[config.mk]
export PLATFORM = asap7
export DESIGN_NAME = outer_product_driver
export DESIGN_NICKNAME = d
export VERILOG_FILES = /design/src/rtl/outer_product_driver_pkg.sv /design/src/rtl/outer_product_driver_rf.sv /design/src/rtl/outer_product_driver.sv
export SDC_FILE = /design/constraint.sdc
export NUM_CORES = 1
export LEC_CHECK = 0
export ABC_CLOCK_PERIOD_IN_PS = 1030
export BUFFER_PORTS_ARGS = -buffer_cell BUFx3_ASAP7_75t_R
export CORE_MARGIN = 1
export CORE_UTILIZATION = 62
export CORNER = TC
export CTS_CLUSTER_DIAMETER = 50
export CTS_CLUSTER_SIZE = 28
export DETAILED_ROUTE_END_ITERATION = 8
export GPL_TIMING_DRIVEN = 0
export PLACE_DENSITY_LB_ADDON = 0.15
export SYNTH_ARGS = -nofsm -noshare
export SYNTH_HDL_FRONTEND = slang
export SYNTH_HIERARCHICAL = 1
export SYNTH_MINIMUM_KEEP_SIZE = 0
export SYNTH_SLANG_ARGS = --single-unit
[constraint.sdc]
# times in ps, capacitances in fF
create_clock -name clk1 -period 1030 [get_ports clk1]
set_clock_uncertainty 5 [all_clocks]
set_input_delay 206 -clock clk1 [delete_from_list [all_inputs] [get_ports clk1]]
set_output_delay 206 -clock clk1 [all_outputs]
set_load 1 [all_outputs]
[src/rtl/outer_product_driver_pkg.sv]
// Shared constants and FSM state type for the outer-product
// self-test driver.
package outer_product_driver_pkg;

  localparam int N_ELEM      = 16;
  localparam int DATA_W      = 4;
  localparam int PROD_W      = 2 * DATA_W;
  localparam int TIMEOUT_CYC = 5000;
  localparam int LAT_W       = 13;
  localparam int IDX_W       = 8;
  localparam int ERR_W       = 9;
  localparam int K_W         = 4;

  typedef enum logic [2:0] {
    IDLE,
    SEND,
    WAIT,
    RECV,
    DONE
  } state_t;

endpackage

[src/rtl/outer_product_driver_rf.sv]
// Operand register file: A and B banks, one write port,
// burst read port plus row/column check read ports.
module op_operand_rf
  import outer_product_driver_pkg::*;
(
  input  logic              clk1,
  input  logic              we,
  input  logic [4:0]        waddr,
  input  logic [DATA_W-1:0] wdata,
  input  logic [K_W-1:0]    send_idx,
  output logic [DATA_W-1:0] send_a,
  output logic [DATA_W-1:0] send_b,
  input  logic [K_W-1:0]    row,
  input  logic [K_W-1:0]    col,
  output logic [DATA_W-1:0] row_a,
  output logic [DATA_W-1:0] col_b
);

  logic [DATA_W-1:0] mem_a [N_ELEM];
  logic [DATA_W-1:0] mem_b [N_ELEM];

  // Operand storage is deliberately not reset
  always_ff @(posedge clk1) begin
    if (we) begin
      if (waddr[4]) mem_b[waddr[3:0]] <= wdata;
      else          mem_a[waddr[3:0]] <= wdata;
    end
  end

  assign send_a = mem_a[send_idx];
  assign send_b = mem_b[send_idx];
  assign row_a  = mem_a[row];
  assign col_b  = mem_b[col];

endmodule

[src/rtl/outer_product_driver.sv]
// Drives a 16-beat operand burst and checks the 256-beat
// outer-product response, reporting errors and latency.
module outer_product_driver
  import outer_product_driver_pkg::*;
(
  input  logic              clk1,
  input  logic              rst,
  input  logic              cfg_we,
  input  logic [4:0]        cfg_addr,
  input  logic [3:0]        cfg_wdata,
  input  logic              start,
  output logic              in_valid,
  output logic [3:0]        in_matrix_A,
  output logic [3:0]        in_matrix_B,
  input  logic              out_valid,
  input  logic [7:0]        out_matrix,
  output logic              busy,
  output logic              done,
  output logic              pass,
  output logic [8:0]        err_count,
  output logic [7:0]        first_err_idx,
  output logic [LAT_W-1:0]  latency,
  output logic              timeout,
  output logic              proto_err
);

  localparam logic [LAT_W-1:0] TMO = LAT_W'(TIMEOUT_CYC);

  state_t              state;
  logic [K_W-1:0]      k;
  logic [IDX_W-1:0]    idx;
  logic [DATA_W-1:0]   send_a, send_b;
  logic [DATA_W-1:0]   row_a, col_b;
  logic [PROD_W-1:0]   exp_val;
  logic [LAT_W-1:0]    lat_next;
  logic                listening;
  logic                accept;
  logic                beat_err;
  logic                last_beat;
  logic                tmo_hit;

  op_operand_rf u_rf (
    .clk1     (clk1),
    .we       (cfg_we && state == IDLE),
    .waddr    (cfg_addr),
    .wdata    (cfg_wdata),
    .send_idx (k),
    .send_a   (send_a),
    .send_b   (send_b),
    .row      (idx[7:4]),
    .col      (idx[3:0]),
    .row_a    (row_a),
    .col_b    (col_b)
  );

  assign exp_val   = PROD_W'(row_a) * PROD_W'(col_b);
  assign listening = (state == WAIT) || (state == RECV);
  assign accept    = listening && out_valid;
  assign beat_err  = accept && (out_matrix != exp_val);
  assign last_beat = accept && (idx == 8'hFF);
  assign lat_next  = latency + 1'b1;
  assign tmo_hit   = listening && !accept && !last_beat
                     && (lat_next >= TMO);

  assign in_valid    = (state == SEND);
  assign in_matrix_A = in_valid ? send_a : '0;
  assign in_matrix_B = in_valid ? send_b : '0;
  assign busy        = (state == SEND) || listening;

  // Run control FSM with registered result outputs
  always_ff @(posedge clk1 or posedge rst) begin
    if (rst) begin
      state         <= IDLE;
      k             <= '0;
      idx           <= '0;
      done          <= 1'b0;
      pass          <= 1'b0;
      err_count     <= '0;
      first_err_idx <= '0;
      latency       <= '0;
      timeout       <= 1'b0;
      proto_err     <= 1'b0;
    end else begin
      done <= 1'b0;
      unique case (state)
        IDLE: begin
          if (start) begin
            state         <= SEND;
            k             <= '0;
            idx           <= '0;
            pass          <= 1'b0;
            err_count     <= '0;
            first_err_idx <= '0;
            latency       <= '0;
            timeout       <= 1'b0;
            proto_err     <= 1'b0;
          end
        end
        SEND: begin
          k <= k + 1'b1;
          if (out_valid) proto_err <= 1'b1;
          if (k == 4'hF) state <= WAIT;
        end
        WAIT, RECV: begin
          latency <= lat_next;
          if (accept) begin
            idx <= idx + 1'b1;
            if (beat_err) begin
              if (err_count != 9'd256)
                err_count <= err_count + 1'b1;
              if (err_count == '0)
                first_err_idx <= idx;
            end
          end
          if (last_beat) begin
            state <= DONE;
            done  <= 1'b1;
            pass  <= (err_count == '0) && !beat_err
                     && !proto_err && !timeout;
          end else if (tmo_hit) begin
            state   <= DONE;
            done    <= 1'b1;
            timeout <= 1'b1;
            pass    <= 1'b0;
          end else if (accept) begin
            state <= RECV;
          end
        end
        DONE: state <= IDLE;
        default: state <= IDLE;
      endcase
    end
  end

endmodule
==> out/qor.csv, run 1 <==
stage;metric;value;unit
run_status;status;completed;
global_route;first-pass GRT wire length;5820;um
timing;RSZ-0062 raised after global routing;no;
synth;synthesized area per cell;0.125;sq um
die;# IOs;66;
synth;largest family of logic cells by synthesized area;compound AO/OA/AOI/OAI gates;
pwr;Pwr Density;7820;nW/um^2
timing;Final setup viols;0;
synth;Syn Std Cell Area;165;sq um
drt;routed length on M2;1350;um
global_route;grt ovf;0;
synth;Yosys Warn Count;33;
synth;Async SR Flop Fraction;27.7;%
timing;Final min period;878;ps
cells_and_area;layout cell share with drive strength beyond 1;39.8;%
cts;Reg clk slew, reported paths;18;ps
die;row cnt;60;
timing;Setup TNS;0;ps
cts;worst-skew pair later-pin latency;88;ps
pwr;worst vdd ir;10600;uV
critical_path;Worst Setup Path Type;reg -> reg;
drt;1st-iter DRT viols;449;
timing;Worst-Margin Slew;148;ps
critical_path;crit-path max FO;10;
drt;Wirelength per Cell;2.41;um
drt;final WL;3820;um
cells_and_area;multi-input logic area;91.8;sq um
pwr;total power;1.44;mW
drt;wire length on M4;469;um
cells_and_area;non-filler cells, final;1589;
cells_and_area;diode count;0;
drt;antenna-violating nets left;0;
cells_and_area;fin area;184;sq um
cts;CTS tree;built;
die;Die W;18.3;um
placed_design;DP HPWL;2850;um
synth;post-synthesis simple-gate area fraction;26.5;%
die;Die H;18.3;um
global_route;vias in the first global route;11100;
drt;vias post-DR;12700;
timing;Final Hold Vio Count;0;
critical_path;Critical Path End Type;flip-flop;
synth;adder-cell area share of the yosys netlist;0.371;%
pwr;Static Leak;168;nW
global_route;GRT Total Usage;13.4;%
critical_path;Setup crit start kind;flip-flop;
placed_design;# port buffers;65;
cts;Max Root-Sink Buffers;2;
cells_and_area;Core Util, Final;69.8;%
cells_and_area;fillcell total;1381;
global_route;largest net degree at the start of global routing;32;
placed_design;routability congestion estimate;0.614;
synth;#FFs+latches synth;177;
critical_path;critical path required time;1088;ps
placed_design;placed insts;1557;
synth;cell taking the most area after synthesis;DFFHQNx1;
die;die area;336;sq um
synth;Synth top area share;22.6;%
die;core area;263;sq um
cts;post-CTS resize count;0;
drt;DRC;0;
cts;CTS sink count;177;
timing;Final Cycle Share;85.2;%
flow_run;Max Cap Viol;0;
cts;# hold bufs at CTS;0;
synth;Post-Syn Instances;1323;
synth;Primary FF master, synth;DFFHQNx1;
cells_and_area;FF/Latch Area;55.9;sq um
timing;Max Transition Viols Final;0;
cells_and_area;Area growth, synth to finish;11.3;%
cts;Num CTS Buffers;17;
synth;Synth area leaders;DFFHQNx1, NAND2x1, DFFASRHQNx1;
cells_and_area;Final nets;1481;
drt;drt via density;7.98;
synth;Seq/Total Area, Yosys;33.8;%
placed_design;placed instance area;177;sq um
cts;H-tree Lvls;4;
drt;WL M3;1940;um
synth;XOR/XNOR Fraction of Synth Area;2.07;%
drt;Pre-Repair DR Iteration Count;4;
cts;clk root buf;BUFx4;
die;starting density of the core;62.7;%
critical_path;Arr. time, crit path;936;ps
timing;Slew headroom;53.7;%
timing;Fmax;1140;MHz
hold_path;Worst Hold Class;reg -> reg;
cts;setup bufs post-CTS;0;
synth;Synth cell types;45;
synth;Compound-Gate Fraction of Synth Area;26.6;%
[stage by stage]
step,worst slack (ps),hold slack (ps)
global route,131,54.7
floorplan,249,50.0
global placement,165,53.1
detailed placement,165,53.4
finish,152,52.0
CTS,162,52.9
[power breakdown]
part           internal [mW]  leakage [nW]  switching, mW  total [mW]
Sequential             0.271          35.4         0.0473       0.318
Combinational          0.497           125          0.438       0.935
Clock                 0.0968          8.22         0.0878       0.185
[routing by layer]
layer  vias up  global-route usage (%)  part of all wire [%]
M7           -                       0                     0
M5           2                    2.09                   1.6
M6           0                       0                 0.052
M2        6832                    32.0                    35
M3         993                    28.4                    51
M4          97                    2.87                    12
M1        4764                       -                     -
[final cells by class]
class / count / area share [%]
flip-flops and latches: 177 / 30.4
multi-input cells: 890 / 49.9
repair buffers: 66 / 3.27
tie cells: 49 / 1.17
inverters: 153 / 3.70
clock buffers: 21 / 2.39
well taps: 120 / 1.90
plain buffers: 102 / 5.80
clock inverters: 11 / 1.47
[layout by cell type (no fill, tap or decap), types with 5 or more instances in the layout]
master / netlist / final
TIEHIx1: 1 / 49
OR3x1: 29 / 29
OA33x2: 32 / 32
DFFHQNx1: 128 / 128
BUFx6f: 23 / 23
OR4x1: 16 / 16
AO21x1: 58 / 58
BUFx2: 55 / 57
OA211x2: 138 / 138
INVx2: 7 / 8
OAI21x1: 14 / 14
AND4x1: 10 / 10
BUFx10: 0 / 16
BUFx12f: 6 / 6
OR5x1: 14 / 14
OA21x2: 108 / 108
OAI22x1: 9 / 9
INVx1: 146 / 145
AND2x2: 38 / 38
OR2x2: 21 / 21
NAND2x1: 260 / 260
BUFx3: 13 / 78
AND3x1: 39 / 39
NOR2x1: 28 / 28
XNOR2x2: 14 / 14
DFFASRHQNx1: 49 / 49
AND2x4: 12 / 12
BUFx4f: 5 / 5
AOI21x1: 13 / 13
[critical path, cell delays in order (launching register included)]
cell and delay, ps:
DFFASRHQNx1 78, INVx1 52, INVx2 29, BUFx2 38, OA211x2 44, OA33x2 37, AND2x2 27, BUFx6f 23
AND2x2 21, XNOR2x2 28, XNOR2x2 36, FAx1 94, FAx1 78, XOR2x2 34, OR3x1 28, OR4x1 37
OR3x1 33, OA31x2 40, BUFx6f 31, OA211x2 34, AOI21x1 13
[final timing paths]
kind                                        from          endpoint  slack, ps  cells after the start
worst max-delay path                      idx[4]  first_err_idx[1]        152                     20
worst min-delay path            first_err_idx[2]  first_err_idx[2]         52                      1
worst max register to register            idx[4]  first_err_idx[1]        152                     20
worst min register to register  first_err_idx[2]  first_err_idx[2]         52                      1
max in group asynchronous                    rst      err_count[0]        808                      3
min in group asynchronous                    rst  first_err_idx[2]        130                      2
[state kept, by name, indices dropped and copies added (netlist names)]
signal and flops:
u_rf/mem_a 64, u_rf/mem_b 64, latency 13, err_count 9
first_err_idx 8, idx 8, k 4, state 3
done 1, pass 1, proto_err 1, timeout 1
[synthesized netlist by cell type (all sizes together) (21+ instances only)]
library cell,number
OR2,21
BUF,102
NAND2,263
DFFHQN,128
OA33,32
AND2,50
DFFASRHQN,49
NOR2,28
AO21,59
OA21,108
INV,153
OA211,138
AND3,39
OR3,29
[logic make-up after synthesis]
kind of cell	Yosys count
simple gates	477
compound gates	389
buf+inv	255
flops	177
xor+xnor	21
fa+ha+maj	3
other cells	1
(Power assumes the default switching activity.)
==> run 2, diff against run 1 <==
CTS_CLUSTER_SIZE = not set   (was 28)
MAX_ROUTING_LAYER = M5   (was not set)
==> run 2 against run 1 <==
Worst hold slack is essentially flat. Worst setup slack gained 0.26 ps. Design area is the same. Largest cell class unchanged. Critical path type unchanged.
==> out/qor.csv, run 2 (same netlist as run 1, synthesis figures left out) <==
stage;metric;value;unit;change
cts;CTS tree;built;;
cells_and_area;fin area;184;sq um;unchanged
cts;Max Root-Sink Buffers;2;;unchanged
global_route;first-pass GRT wire length;5820;um;unchanged
timing;Setup TNS;0;ps;unchanged
cts;# hold bufs at CTS;0;;unchanged
timing;Final Hold Vio Count;0;;unchanged
critical_path;Arr. time, crit path;936;ps;about the same
pwr;Static Leak;168;nW;unchanged
global_route;GRT Total Usage;17.5;%;+4.1 points
global_route;vias in the first global route;11100;;-0.11%
critical_path;cell depth of the worst setup path;20;;unchanged
run_status;status;completed;;
drt;vias post-DR;12700;;-0.17%
die;Die H;18.3;um;unchanged
pwr;Logic pwr share;65.0;%;about the same
timing;Slew headroom;53.6;%;-0.15 points
global_route;largest net degree at the start of global routing;32;;unchanged
critical_path;Setup crit start kind;flip-flop;;
critical_path;Worst Setup Path Type;reg -> reg;;
pwr;Pwr Density;7810;nW/um^2;about the same
cts;Num CTS Buffers;17;;unchanged
pwr;Psw;573;uW;about the same
hold_path;Worst Hold Class;reg -> reg;;
critical_path;worst stage delay on the critical path;94;ps;about the same
drt;drt via density;7.97;;-0.17%
critical_path;crit path max-delay cell type;FAx1;;
drt;1st-iter DRT viols;425;;-5.3%
critical_path;crit-path max FO;10;;unchanged
cells_and_area;Final nets;1481;;unchanged
placed_design;placed instance area;177;sq um;unchanged
cells_and_area;Area growth, synth to finish;11.3;%;unchanged
cts;setup bufs post-CTS;0;;unchanged
drt;DRC;0;;unchanged
drt;final WL;3810;um;-0.29%
drt;Wirelength per Cell;2.40;um;-0.29%
cts;H-tree Lvls;4;;unchanged
cts;worst-skew pair later-pin latency;88;ps;about the same
drt;Pre-Repair DR Iteration Count;6;;+2
critical_path;CP bufs+invs;5;;unchanged
pwr;Clock power frac;12.9;%;about the same
die;# IOs;66;;unchanged
drt;antenna-violating nets left;0;;unchanged
timing;Final setup viols;0;;unchanged
die;starting density of the core;62.7;%;unchanged
cts;CTS sink count;177;;unchanged
cts;Reg clk slew, reported paths;18;ps;about the same
pwr;switching share of power;39.8;%;about the same
die;die area;336;sq um;unchanged
critical_path;Critical Path End Type;flip-flop;;
timing;Max Transition Viols Final;0;;unchanged
cts;clk root buf;BUFx4;;
die;row cnt;60;;unchanged
cells_and_area;most frequent cells in the layout;NAND2x1, INVx1, OA211x2;;
timing;RSZ-0062 raised after global routing;no;;
placed_design;DP HPWL;2850;um;unchanged
timing;Final min period;878;ps;-0.261 ps
placed_design;routability congestion estimate;0.697;;+14%
cells_and_area;layout cell share with drive strength beyond 1;39.8;%;unchanged
timing;Final Cycle Share;85.2;%;about the same
timing;Worst-Margin Slew;149;ps;+0.477 ps
critical_path;critical path's top delay family;buffers and inverters;;
die;core area;263;sq um;unchanged
timing;Fmax;1140;MHz;about the same
die;Die W;18.3;um;unchanged
cells_and_area;commonest non-fill, non-tap cell in the layout;NAND2x1;;
pwr;worst vdd ir;10600;uV;about the same
cts;post-CTS resize count;0;;unchanged
pwr;Seq pwr share;22.1;%;about the same
cells_and_area;diode count;0;;unchanged
critical_path;R2R depth;20;;unchanged
hold_path;WHS Path Cells;1;;unchanged
critical_path;critical path required time;1088;ps;about the same
global_route;grt ovf;0;;unchanged
flow_run;Max Cap Viol;0;;unchanged
pwr;internal cell power;864;uW;about the same
pwr;total power;1.44;mW;about the same
critical_path;crit path cell chain;INVx1 -> INVx2 -> BUFx2 -> OA211x2 -> OA33x2 -> AND2x2 -> BUFx6f -> AND2x2 -> XNOR2x2 -> XNOR2x2 -> FAx1 -> FAx1 -> XOR2x2 -> OR3x1 -> OR4x1 -> OR3x1 -> OA31x2 -> BUFx6f -> OA211x2 -> AOI21x1;;
placed_design;# port buffers;65;;unchanged
-- run 2: layer usage --
metal	vias up	routed length, um	global-route usage, %
M5	0	74	2.43
M1	4764	-	-
M4	105	478	2.91
M6	0	0	-
M3	1001	1920	28.2
M7	-	0	-
M2	6797	1340	31.7
-- run 2: worst register-to-register path: stages, from the launching register on --
cell and delay (ps):
DFFASRHQNx1 78, INVx1 53, INVx2 31, BUFx2 38, OA211x2 44, OA33x2 37
AND2x2 27, BUFx6f 24, AND2x2 23, XNOR2x2 28, XNOR2x2 36, FAx1 94
FAx1 78, XOR2x2 34, OR3x1 29, OR4x1 37, OR3x1 33, OA31x2 40
BUFx6f 36, OA211x2 36, AOI21x1 14
-- run 2: layout make-up --
cell class | count | area, sq um
buffer | 102 | 10.7
clock buffer | 21 | 4.39
clock inverter | 11 | 2.70
fill | 1381 | 79.4
inverter | 153 | 6.81
multi-input combinational | 890 | 91.8
sequential | 177 | 55.9
tap | 120 | 3.50
tie | 49 | 2.14
timing repair buffer | 66 | 6.01
-- run 2: path summary, 6_finish.rpt --
path / start / to / slack, ps
setup / recovery: idx[4] / first_err_idx[1] / 152
hold / removal: first_err_idx[2] / first_err_idx[2] / 52
setup reg to reg: idx[4] / first_err_idx[1] / 152
hold reg to reg: first_err_idx[2] / first_err_idx[2] / 52
max in group asynchronous: rst / err_count[0] / 809
min in group asynchronous: rst / first_err_idx[2] / 130
-- run 2: stage by stage --
stage,utilization [%],hold slack [ps],instances,worst slack (ps)
after CTS,69.8,52.9,1589,162
after floorplan,-,50.0,1371,249
after global routing,69.8,54.7,1589,131
after detailed placement,67.1,53.4,1557,165
after global placement,67.0,53.1,1556,165
final,69.8,52.0,1589,152
-- run 2: power by group through the flow --
stage / Clock [mW] / Sequential, mW / Combinational (mW)
final: 0.185 / 0.318 / 0.934
after global routing: 0.191 / 0.320 / 0.969
after CTS: 0.185 / 0.317 / 0.932
after detailed placement: 0 / 0.324 / 0.930
after global placement: 0 / 0.323 / 0.921
after floorplan: 0 / 0.317 / 0.817
==> run 3, diff against run 2 <==
RECOVER_POWER = 50   (was not set)
==> run 3 against run 2 <==
Sequential share of layout area increased by 0.14 points. Worst setup slack better by 0.91 ps. Critical path depth stayed put. Total power hardly changed. First-iteration DRC count is 7.8% higher.
==> out/qor.csv, run 3 (same netlist as run 1, synthesis figures left out) <==
stage;metric;value;unit;change
run_status;status;completed;;
cells_and_area;fin area;183;sq um;-0.44%
pwr;Seq pwr share;22.1;%;about the same
cells_and_area;commonest non-fill, non-tap cell in the layout;NAND2x1;;
drt;vias post-DR;12600;;-0.77%
timing;WHS;52.0;ps;+0.0171 ps
timing;Final min period;877;ps;-0.914 ps
die;# IOs;66;;unchanged
placed_design;placed insts;1557;;unchanged
pwr;Clock power frac;12.9;%;about the same
timing;Final Cycle Share;85.1;%;-0.089 points
critical_path;Critical Path End Type;flip-flop;;
cts;setup bufs post-CTS;0;;unchanged
drt;top sig layer;M5;;
critical_path;Worst Setup Path Type;reg -> reg;;
global_route;grt ovf;0;;unchanged
critical_path;Arr. time, crit path;934;ps;about the same
cts;Max Root-Sink Buffers;2;;unchanged
cts;CTS tree;built;;
cts;Num CTS Buffers;17;;unchanged
cts;H-tree Lvls;4;;unchanged
pwr;worst vdd ir;10000;uV;-5.2%
cts;# hold bufs at CTS;0;;unchanged
hold_path;Worst Hold Class;reg -> reg;;
cells_and_area;non-filler cells, final;1589;;unchanged
drt;WL M3;1910;um;-0.26%
cts;post-CTS resize count;0;;unchanged
timing;Final setup viols;0;;unchanged
critical_path;critical path required time;1088;ps;about the same
die;Die H;18.3;um;unchanged
drt;1st-iter DRT viols;458;;+7.8%
die;row cnt;60;;unchanged
cts;CTS sink count;177;;unchanged
critical_path;crit-path max FO;10;;unchanged
timing;Fmax;1140;MHz;+0.10%
cells_and_area;Final nets;1481;;unchanged
pwr;Psw;572;uW;-0.14%
cts;worst-skew pair later-pin latency;88;ps;about the same
drt;wire length on M4;462;um;-3.3%
die;Die W;18.3;um;unchanged
drt;final WL;3810;um;-0.10%
die;core area;263;sq um;unchanged
timing;Max Transition Viols Final;0;;unchanged
die;starting density of the core;62.7;%;unchanged
flow_run;Max Cap Viol;0;;unchanged
pwr;Logic pwr share;65.0;%;about the same
global_route;GRT Total Usage;17.5;%;unchanged
pwr;Static Leak;166;nW;-1.4%
timing;Setup TNS;0;ps;unchanged
cells_and_area;most frequent cells in the layout;NAND2x1, INVx1, OA211x2;;
timing;Worst-Margin Slew;160;ps;+11.7 ps
cts;clk root buf;BUFx4;;
drt;Pre-Repair DR Iteration Count;4;;-2
cells_and_area;fillcell total;1399;;+1.3%
cells_and_area;layout cell share with drive strength beyond 1;39.6;%;-0.20 points
drt;DRC;0;;unchanged
cells_and_area;diode count;0;;unchanged
placed_design;placed instance area;177;sq um;unchanged
pwr;internal cell power;863;uW;about the same
cells_and_area;Area growth, synth to finish;10.8;%;
pwr;Pwr Density;7840;nW/um^2;+0.35%
drt;routed length on M2;1360;um;+1.3%
global_route;first-pass GRT wire length;5820;um;unchanged
drt;drt via density;7.91;;-0.77%
critical_path;R2R setup slack;153;ps;about the same
pwr;switching share of power;39.8;%;about the same
placed_design;# port buffers;65;;unchanged
critical_path;Setup crit start kind;flip-flop;;
timing;Slew headroom;49.9;%;-3.7 points
placed_design;DP HPWL;2850;um;unchanged
cells_and_area;multi-input logic area;91.7;sq um;about the same
drt;Wirelength per Cell;2.40;um;-0.10%
cts;Reg clk slew, reported paths;18;ps;about the same
timing;RSZ-0062 raised after global routing;no;;
die;die area;336;sq um;unchanged
cells_and_area;FF/Latch Area;55.9;sq um;unchanged
drt;antenna-violating nets left;0;;unchanged
timing;Final Hold Vio Count;0;;unchanged
global_route;vias in the first global route;11100;;unchanged
placed_design;routability congestion estimate;0.697;;unchanged
pwr;total power;1.44;mW;about the same
global_route;largest net degree at the start of global routing;32;;unchanged
[run 3: cell count changes in the layout (fill, tap and decap cells not counted)]
cell	previous run	this run
BUFx6f	23	18
NAND2x1	260	261
INVx1	145	147
BUFx2	57	71
INVx2	8	6
BUFx16f	1	0
NAND2x2	3	2
BUFx3	78	70
[run 3: final cells by class]
| class | instances | area share (%) |
|---|---|---|
| Buffer | 102 | 5.58 |
| Clock buffer | 21 | 2.40 |
| Clock inverter | 11 | 1.47 |
| Inverter | 153 | 3.70 |
| Multi-Input combinational cell | 890 | 50.1 |
| Sequential cell | 177 | 30.5 |
| Tap cell | 120 | 1.91 |
| Tie cell | 49 | 1.17 |
| Timing Repair Buffer | 66 | 3.13 |
[run 3: per-stage QoR]
stage / worst slack (ps) / util (%)
floorplan: 249 / -
global placement: 165 / 67.0
detailed placement: 165 / 67.1
CTS: 162 / 69.8
global route: 131 / 69.5
finish: 153 / 69.5
[run 3: routing by layer]
layer,vias to the layer above,global-route usage (%)
M7,-,-
M2,6761,31.7
M1,4764,-
M3,940,28.2
M4,104,2.91
M6,0,-
M5,0,2.43
[run 3: power by group through the flow]
stage	combinational, mW	sequential (mW)	clock, mW
2_1_floorplan	0.817	0.317	0
3_3_place_gp	0.921	0.323	0
3_5_place_dp	0.930	0.324	0
4_1_cts	0.932	0.317	0.185
5_1_grt	0.968	0.320	0.191
6_report	0.933	0.318	0.185
[run 3: critical path, stage by stage (launching register included)]
cell,delay [ps]
DFFASRHQNx1,78
INVx1,52
INVx2,28
BUFx2,38
OA211x2,44
OA33x2,37
AND2x2,27
BUFx6f,23
AND2x2,21
XNOR2x2,28
XNOR2x2,36
FAx1,94
FAx1,78
XOR2x2,34
OR3x1,29
OR4x1,37
OR3x1,33
OA31x2,40
BUFx6f,31
OA211x2,34
AOI21x1,13
[run 3: final timing paths]
check | cells past startpoint | startpoint | to
min in group asynchronous | 2 | rst | first_err_idx[2]
worst min-delay path | 1 | first_err_idx[2] | first_err_idx[2]
worst max register to register | 20 | idx[4] | first_err_idx[1]
worst max-delay path | 20 | idx[4] | first_err_idx[1]
max in group asynchronous | 3 | rst | err_count[0]
worst min register to register | 1 | first_err_idx[2] | first_err_idx[2]
